$ cat config.mk
export PLATFORM = ihp-sg13g2
export DESIGN_NAME = fx_bc_s
export DESIGN_NICKNAME = d
export VERILOG_FILES = /design/src/rtl/fx_pkg.sv /design/src/rtl/fx_irq_pend.sv /design/src/rtl/fx_bc_s.sv
export SDC_FILE = /design/constraint.sdc
export NUM_CORES = 1
export LEC_CHECK = 0
export BUFFER_PORTS_ARGS = -buffer_cell sg13g2_buf_2
export CAP_MARGIN = 20
export CORE_ASPECT_RATIO = 1.4
export CORE_MARGIN = 20
export CORE_UTILIZATION = 52
export CTS_CLUSTER_DIAMETER = 150
export DETAILED_ROUTE_END_ITERATION = 10
export PLACE_DENSITY = 0.9
export SYNTH_ARGS = -nofsm -noshare
export SYNTH_HDL_FRONTEND = slang
export SYNTH_SLANG_ARGS = --single-unit
$ cat constraint.sdc
create_clock -name clk_sys -period 12.8 [get_ports clk_sys]
set_input_delay 1.28 -clock clk_sys [delete_from_list [all_inputs] [get_ports clk_sys]]
set_output_delay 1.28 -clock clk_sys [all_outputs]
set_load 0.02 [all_outputs]
$ cat src/rtl/fx_pkg.sv
// Shared fx bus definitions: address field layout, fixed register addresses
// and the signature constant used by both bus controller endpoints.
package fx_pkg;
  localparam int MOD_W  = 8;
  localparam int REG_W  = 8;
  localparam int ADDR_W = MOD_W + REG_W;

  localparam logic [7:0] ADDR_STS_BASE = 8'h80;
  localparam logic [7:0] ADDR_IRQ_PEND = 8'hF0;
  localparam logic [7:0] ADDR_IRQ_EN   = 8'hF1;
  localparam logic [7:0] ADDR_ID       = 8'hFE;
  localparam logic [7:0] ADDR_SIG      = 8'hFF;
  localparam logic [7:0] SIG_VALUE     = 8'hA5;

  typedef struct packed {
    logic [MOD_W-1:0] mod;
    logic [REG_W-1:0] rg;
  } fx_addr_t;

  function automatic logic fx_hit(input fx_addr_t a, input logic [MOD_W-1:0] id);
    return a.mod == id;
  endfunction
endpackage

$ cat src/rtl/fx_irq_pend.sv
// Sticky interrupt-pending bits with enable mask, W1C/read-clear and a
// registered level IRQ.
module fx_irq_pend
  import fx_pkg::*;
(
  input  logic       clk_sys,
  input  logic       rst,
  input  logic [7:0] irq_src,
  input  logic       en_we,
  input  logic       w1c_we,
  input  logic [7:0] wdata,
  input  logic       rd_clr,
  output logic [7:0] pend,
  output logic [7:0] en,
  output logic       irq_out
);
  logic [7:0] clr;

  always_comb begin
    clr = 8'h00;
    if (w1c_we) clr = clr | wdata;
    if (rd_clr) clr = clr | pend;
  end

  // irq_src is OR-ed in after the clear so a same-cycle event is never lost
  always_ff @(posedge clk_sys or posedge rst) begin
    if (rst) begin
      pend    <= 8'h00;
      en      <= 8'h00;
      irq_out <= 1'b0;
    end else begin
      if (en_we) en <= wdata;
      pend    <= (pend & ~clr) | irq_src;
      irq_out <= |(pend & en);
    end
  end
endmodule

$ cat src/rtl/fx_bc_s.sv
// fx bus slave endpoint: address decode, RW config bank, sampled status
// snapshot, interrupt block and the registered fx_q read port.
module fx_bc_s
  import fx_pkg::*;
#(
  parameter logic [7:0] MOD_ID  = 8'h01,
  parameter int         NREG    = 16,
  parameter int         NSTS    = 8,
  parameter logic [7:0] CFG_RST = 8'h00
) (
  input  logic                clk_sys,
  input  logic                rst,
  input  logic [ADDR_W-1:0]   fx_waddr,
  input  logic                fx_wr,
  input  logic [7:0]          fx_data,
  input  logic                fx_rd,
  input  logic [ADDR_W-1:0]   fx_raddr,
  output logic [7:0]          fx_q,
  output logic [NREG*8-1:0]   cfg_flat,
  output logic [NREG-1:0]     cfg_stb,
  input  logic [NSTS*8-1:0]   sts_flat,
  input  logic [7:0]          irq_src,
  output logic [7:0]          irq_en_out,
  output logic                irq_out
);
  fx_addr_t wa, ra;
  logic     wsel, rsel;
  logic [NREG-1:0][7:0] cfg;
  logic [NSTS-1:0][7:0] snap;
  logic [NREG-1:0]      stb_nxt;
  logic [7:0]           rdata, pend, en;

  assign wa   = fx_addr_t'(fx_waddr);
  assign ra   = fx_addr_t'(fx_raddr);
  assign wsel = fx_wr && fx_hit(wa, MOD_ID);
  assign rsel = fx_rd && fx_hit(ra, MOD_ID);

  always_comb begin
    stb_nxt = '0;
    for (int i = 0; i < NREG; i++)
      if (wsel && wa.rg == 8'(i)) stb_nxt[i] = 1'b1;
  end

  // Read mux sees pre-edge state, so a same-cycle write returns the old value
  always_comb begin
    rdata = 8'h00;
    for (int i = 0; i < NREG; i++)
      if (ra.rg == 8'(i)) rdata = cfg[i];
    for (int j = 0; j < NSTS; j++)
      if (ra.rg == ADDR_STS_BASE + 8'(j)) rdata = snap[j];
    case (ra.rg)
      ADDR_IRQ_PEND: rdata = pend;
      ADDR_IRQ_EN:   rdata = en;
      ADDR_ID:       rdata = MOD_ID;
      ADDR_SIG:      rdata = SIG_VALUE;
      default:       ;
    endcase
  end

  always_ff @(posedge clk_sys or posedge rst) begin
    if (rst) begin
      cfg     <= {NREG{CFG_RST}};
      cfg_stb <= '0;
      snap    <= '0;
      fx_q    <= 8'h00;
    end else begin
      for (int i = 0; i < NREG; i++)
        if (stb_nxt[i]) cfg[i] <= fx_data;
      cfg_stb <= stb_nxt;
      snap    <= sts_flat;
      if (fx_rd) fx_q <= rsel ? rdata : 8'h00;
    end
  end

  fx_irq_pend u_irq (
    .clk_sys (clk_sys),
    .rst     (rst),
    .irq_src (irq_src),
    .en_we   (wsel && wa.rg == ADDR_IRQ_EN),
    .w1c_we  (wsel && wa.rg == ADDR_IRQ_PEND),
    .wdata   (fx_data),
    .rd_clr  (rsel && ra.rg == ADDR_IRQ_PEND),
    .pend    (pend),
    .en      (en),
    .irq_out (irq_out)
  );

  assign cfg_flat   = cfg;
  assign irq_en_out = en;
endmodule
==> out/summary.txt, run 1 <==
Clock transition at path regs = 0.02 ns
Highest clock rate = 359 MHz
Switching Fraction = 14.9%
Avg WL per Cell = 43.8 µm
Crit path from = rst
Post-CTS Resized = 0
H-tree depth = 3
Clock Latency Late Sink = 0.29 ns
Post-DRT Antenna Nets = 0
Warnings from Yosys = 1
Crit. End Element = asynchronous set/reset pin
Power consumption = 1.69 mW
Crit path top cell by count = buf_1
WP data arrival = 2.89 ns
Final setup violation count = 0
Vias in the first global route = 8386
Min-Delay Startpoint = cfg_flat[23]
Post-synthesis sequential area ratio = 60.6%
Die area = 0.0533 mm²
Final Hold Viols = 0
Syn Inst Count = 833
Layout area overhead = 22.6%
Drt pass-1 iters = 7
RSZ-0062 raised after global routing = false
Site row count = 58
First-pass GRT wire length = 73100 µm
FILL cells = 1561
Clk pwr share = 37.9%
Synthesized flop and latch total = 233
Top-count cell post-synth = dfrbpq_1
Synthesized area per cell = 22.6 µm²
Mapped Nets = 949
DR vias/cell = 7.16
Die W = 201 µm
Largest net degree at the start of global routing = 9
Die height = 265 µm
NumNets Final = 1300
Top cells by count, synth = dfrbpq_1 (233), mux2_1 (176), a22oi_1 (52), nand2_1 (40), buf_1 (34)
# IOs = 277
Lkg Pwr = 941 nW
Critical path's largest stage delay = 0.27 ns
Post-synthesis cell type count = 30
Setup CP Type = in -> async
Int Pwr = 1.43 mW
R2R setup slack = 11.60 ns
Switching Power = 0.251 mW
Share of Yosys cell area claimed by the top area cell type = 60.6%
Max Slew Vio Count = 0
Critical Path Sink = cfg_flat[67]
Worst Reg-to-Reg Cells = 6
Via count = 8492
WP buf/inv = 8
TAP cells = 0
PwrDens = 73.0 mW/mm²
Status = finished clean
Routed wire length = 51900 µm
Total global-route track usage = 12.7%
Core area = 0.0351 mm²
Logic pwr share = 3.5%
Port bufs = 276
CTS buffer count = 39
ANT cells = 0
Max Cap Violations = 0
Gp weighted congestion = 0.615
Max rail drop VDD = 0.00102 V
Most used DFF post-synth = dfrbpq_1
Max-fanout violation count = 0
Seq pwr share = 58.6%
Initial DRC Count = 782
Share of layout cells above drive strength 1 = 27.2%
Cts hold-fix bufs = 0
Initial antenna violation count = 0
Post-synthesis cell area = 0.0188 mm²
Slowest CP cell = buf_1
Post-detail-place hpwl = 41500 µm
Cell depth of the worst setup path = 8
HP Class = reg -> reg
TritonCTS clock tree = built
Post-CTS setup buffer count = 0
# clock sinks = 233
Rel. slew slack = 83.8%
FF-to-FF Start = cfg_flat[31]
Critical Path, Cell by Cell = buf_2 > inv_1 > buf_1 > buf_1 > buf_1 > buf_1 > buf_1 > buf_1
DR DRC count = 0
Critical path required time = 12.91 ns
Clock Skew = 0.00789 ns
Crit start category = input port
Fin crit share = 21.7%
Setup TNS = 0 ns
Post-synth top area cell = dfrbpq_1
CP top delay family = buffers and inverters
Worst flop-to-flop path endpoint = fx_q[7]
Min Tclk post-route = 2.78 ns
Top cells by area, synth = dfrbpq_1 (61%), mux2_1 (17%), a22oi_1 (3.0%), nand2_1 (1.5%), nand3_1 (1.4%)
Worst-Margin Slew = 0.407 ns
CP Max Fanout = 8
Overflow after GRT = 0
Starting Density = 53.6%
Worst-case clock buffer depth = 3
Clk root buf = buf_8
==> sequential cells by signal, indices dropped and copies added (netlist names) <==
| name | count |
|---|---|
| u_irq.irq_out | 1 |
| cfg_stb | 16 |
| cfg_flat | 128 |
| snap | 64 |
| u_irq.en | 8 |
| u_irq.pend | 8 |
| fx_q | 8 |
==> placed cells by master (no fill, tap or decap), drive strengths merged <==
master  synthesis  final
a21o            2      2
a21oi          27     27
a221oi          5      5
a22oi          52     52
and2           15     15
and3            7      7
and4            5      5
buf            75    427
dfrbpq        233    233
inv            14     15
mux2          176    176
mux4            6      6
nand2          40     40
nand2b         15     15
nand3          30     30
nand3b          4      4
nand4          20     20
nor2           29     29
nor2b          13     13
nor3           10     10
nor4           13     13
o21ai          20     20
or2            18     18
or3             3      3
or4             1      1
==> worst min path at each step <==
stage | cells after the start | endpoint | slack, ns
CTS | 1 | cfg_flat[11] | 0.33
finish | 1 | cfg_flat[23] | 0.33
global route | 1 | cfg_flat[104] | 0.34
detailed placement | 1 | cfg_flat[11] | 0.32
floorplan | 2 | u_irq.irq_out | 0.32
global placement | 2 | fx_q[0] | 0.32
==> area by class of cell <==
cell class / instances / area, µm² / area share (%)
Inverter: 14 / 76.2 / 0.330
Timing Repair Buffer: 385 / 3290 / 14.3
Sequential cell: 233 / 11400 / 49.4
Multi-Input combinational cell: 511 / 6600 / 28.6
Clock buffer: 42 / 1710 / 7.40
Clock inverter: 1 / 5.44 / 0.0236
==> worst reg2reg max path: cells and delay by family (launching register included) <==
kind | cells | stage delay, ns
AND/OR/NAND/NOR | 3 | 0.53
multiplexers | 1 | 0.14
AO/OA/AOI/OAI | 2 | 0.21
flip-flops | 1 | 0.19
==> metrics by stage <==
stage	hold WS (ns)	cell area (µm²)	util (%)	setup WS (ns)	std cells
floorplan	0.324	18800	-	7.37	833
global placement	0.317	21400	60.8	9.82	1143
detailed placement	0.323	21400	60.8	9.78	1143
CTS	0.329	23100	65.7	10.06	1186
global route	0.338	23100	65.7	9.92	1186
finish	0.327	23100	65.7	10.02	1186
==> metal layers <==
layer | vias up | wire length (µm) | track usage [%]
Metal1 | 3887 | - | -
Metal2 | 4049 | 24700 | 31.5
Metal3 | 524 | 22500 | 19.2
Metal4 | 32 | 4540 | 1.67
Metal5 | - | 147 | 0
==> logic make-up (layout without fill, tap and decap cells) <==
kind of cell           after synthesis  count (layout)  share of synthesized area [%]
AO/OA/AOI/OAI                      106             106                           5.78
AND/OR/NAND/NOR                    223             223                           11.1
multiplexers                       182             182                           18.2
buffers and inverters               89             442                           4.36
flip-flops                         233             233                           60.6
==> power groups by stage <==
stage          combinational (mW)  sequential, mW  clock (mW)
3_3_place_gp               0.0566           0.995           0
6_report                   0.0592           0.988       0.638
5_1_grt                    0.0631           0.988       0.660
4_1_cts                    0.0582           0.988       0.636
2_1_floorplan              0.0309            1.01           0
3_5_place_dp               0.0576           0.995           0
Power figures use the tool's default switching activity.
==> run 2, diff against run 1 <==
--- a/config.mk
+++ b/config.mk
@@ -9,10 +9,10 @@
 export CAP_MARGIN = 20
 export CORE_ASPECT_RATIO = 1.4
 export CORE_MARGIN = 20
-export CORE_UTILIZATION = 52
+export CORE_UTILIZATION = 49
 export CTS_CLUSTER_DIAMETER = 150
 export DETAILED_ROUTE_END_ITERATION = 10
-export PLACE_DENSITY = 0.9
+export PLACE_DENSITY = 0.89
 export SYNTH_ARGS = -nofsm -noshare
 export SYNTH_HDL_FRONTEND = slang
 export SYNTH_SLANG_ARGS = --single-unit
==> constraint.sdc (replaced) <==
create_clock -name clk_sys -period 2.5 [get_ports clk_sys]
set_input_delay 0.25 -clock clk_sys [delete_from_list [all_inputs] [get_ports clk_sys]]
set_output_delay 0.25 -clock clk_sys [all_outputs]
set_load 0.02 [all_outputs]
==> out/summary.txt, run 2 (synthesis results as in run 1) <==
Status = finished clean
R2R setup slack = 1.23 ns (-10.37 ns)
Via count = 8595 (+1.2%)
Critical path required time = 2.64 ns (-10.27 ns)
# IOs = 277 (unchanged)
Routed wire length = 53000 µm (+2.0%)
Logic pwr share = 3.6% (about the same)
PwrDens = 372 mW/mm² (+410%)
Inst Count DP = 1153 (+0.87%)
Port bufs = 276 (unchanged)
Most frequent cells in the layout = buf_2 (281), dfrbpq_1 (233), mux2_1 (176)
Starting Density = 50.3% (-3.3 points)
Power consumption = 8.63 mW (+410%)
Sink of the worst hold path = snap[8]
Overflow after GRT = 0 (unchanged)
HP Class = in -> reg
Post-DRT Antenna Nets = 0 (unchanged)
DR vias/cell = 7.19 (+0.37%)
Die W = 206 µm (+2.4%)
Int Pwr = 7.34 mW (+410%)
RSZ-0062 raised after global routing = false
Max reg flops = 128 (unchanged)
WP data arrival = 1.91 ns (-0.98 ns)
TritonCTS clock tree = built
Pre-CTS WS = 0.578 ns (-9.20 ns)
Largest net degree at the start of global routing = 9 (unchanged)
Fin crit share = 70.7%
DR DRC count = 0 (unchanged)
Initial antenna violation count = 0 (unchanged)
Max-fanout violation count = 0 (unchanged)
DR WL Metal3 = 22600 µm (+0.48%)
NumNets Final = 1310 (+0.77%)
Post-CTS setup buffer count = 0 (unchanged)
Vias in the first global route = 8474 (+1.0%)
TAP cells = 0 (unchanged)
Post-CTS Resized = 0 (unchanged)
FF-to-FF Start = cfg_flat[14]
Site row count = 60 (+3.4%)
Final Core Density = 61.9% (-3.8 points)
FILL cells = 1769 (+13%)
ANT cells = 0 (unchanged)
Crit. End Element = flip-flop
Worst Reg-to-Reg Cells = 6 (unchanged)
Clk root buf = buf_8
Die area = 0.0559 mm² (+5.0%)
Seq pwr share = 58.6% (about the same)
Post-detail-place hpwl = 42300 µm (+1.9%)
Clock transition at path regs = 0.03 ns (about the same)
Switching Power = 1.29 mW (+410%)
CTS buffer count = 39 (unchanged)
Final Hold Viols = 0 (unchanged)
Crit start category = input port
Layout area overhead = 23.1%
Lkg Pwr = 1070 nW (+14%)
Min-Delay Startpoint = sts_flat[8]
Worst flop-to-flop path endpoint = fx_q[6]
Share of layout cells above drive strength 1 = 27.5% (+0.27 points)
Gp weighted congestion = 0.589 (-4.3%)
Worst-case clock buffer depth = 3 (unchanged)
Setup TNS = 0 ns (unchanged)
Final setup margin = 0.731 ns (-9.29 ns)
Clk pwr share = 37.8% (about the same)
Max Slew Vio Count = 0 (unchanged)
Min Tclk post-route = 1.77 ns
Max rail drop VDD = 0.00709 V (+600%)
Metal4 wire length = 4640 µm (+2.2%)
Final setup violation count = 0 (unchanged)
H-tree depth = 3 (unchanged)
Switching Fraction = 14.9% (+0.033 points)
Drt pass-1 iters = 5 (-2)
Rel. slew slack = 78.3% (-5.5 points)
Die height = 272 µm (+2.6%)
Hold Crit Depth = 1 (unchanged)
Most common cell after layout, fill and taps aside = buf_2
Avg WL per Cell = 44.3 µm (+1.2%)
Core area = 0.0374 mm² (+6.5%)
Metal2 Wirelength = 25600 µm (+3.6%)
First-pass GRT wire length = 74200 µm (+1.6%)
Post-Layout Cell Count = 1196 (+0.84%)
Max Cap Violations = 0 (unchanged)
Highest clock rate = 565 MHz
Setup CP Type = in -> reg
Cts hold-fix bufs = 0 (unchanged)
Initial DRC Count = 921 (+18%)
Final hold slack = 0.0511 ns (-0.276 ns)
Placement Cell Area = 0.0215 mm² (+0.39%)
Clock Skew = 0.00609 ns (-0.00180 ns)
Clock Latency Late Sink = 0.29 ns (about the same)
Worst-Margin Slew = 0.545 ns (+0.138 ns)
Total global-route track usage = 12.4% (-0.35 points)
Cell area after layout = 0.0232 mm² (+0.36%)
# clock sinks = 233 (unchanged)
CP Max Fanout = 8 (unchanged)
## run 2: cell type report
type / count / area (µm²) / area share [%]
clock inverter: 1 / 5.44 / 0.0235
inverter: 14 / 78.0 / 0.337
clock buffer: 42 / 1710 / 7.37
multi-input combinational: 511 / 6600 / 28.5
timing repair buffer: 395 / 3380 / 14.6
sequential: 233 / 11400 / 49.2
## run 2: power groups by stage
stage | logic (mW) | clock network, mW | registers [mW]
2_1_floorplan | 0.158 | 0 | 5.11
3_3_place_gp | 0.293 | 0 | 5.09
3_5_place_dp | 0.299 | 0 | 5.09
4_1_cts | 0.303 | 3.26 | 5.06
5_1_grt | 0.330 | 3.38 | 5.06
6_report | 0.309 | 3.26 | 5.06
## run 2: worst max-delay path: stages
cell     delay (ns)
buf_2          0.07
buf_1          0.25
buf_1          0.22
buf_1          0.27
mux4_1         0.33
a22oi_1        0.12
nor2_1         0.07
nor4_1         0.22
a22oi_1        0.12
## run 2: worst max path at each step
stage                             from            end  slack, ns
after global placement     fx_raddr[7]        fx_q[2]       0.63
final                      fx_raddr[7]        fx_q[6]       0.73
after floorplan                    rst    cfg_flat[0]       0.05
after global routing       fx_raddr[7]        fx_q[6]       0.66
after detailed placement  fx_waddr[10]  cfg_flat[112]       0.58
after CTS                  fx_raddr[7]        fx_q[6]       0.78
## run 2: per-layer routing
metal,share of wire (%),up-vias,global-route usage [%]
Metal3,43,529,18.1
Metal5,0.17,-,0
Metal2,48,4137,31.4
Metal1,-,3909,-
Metal4,8.8,20,1.75
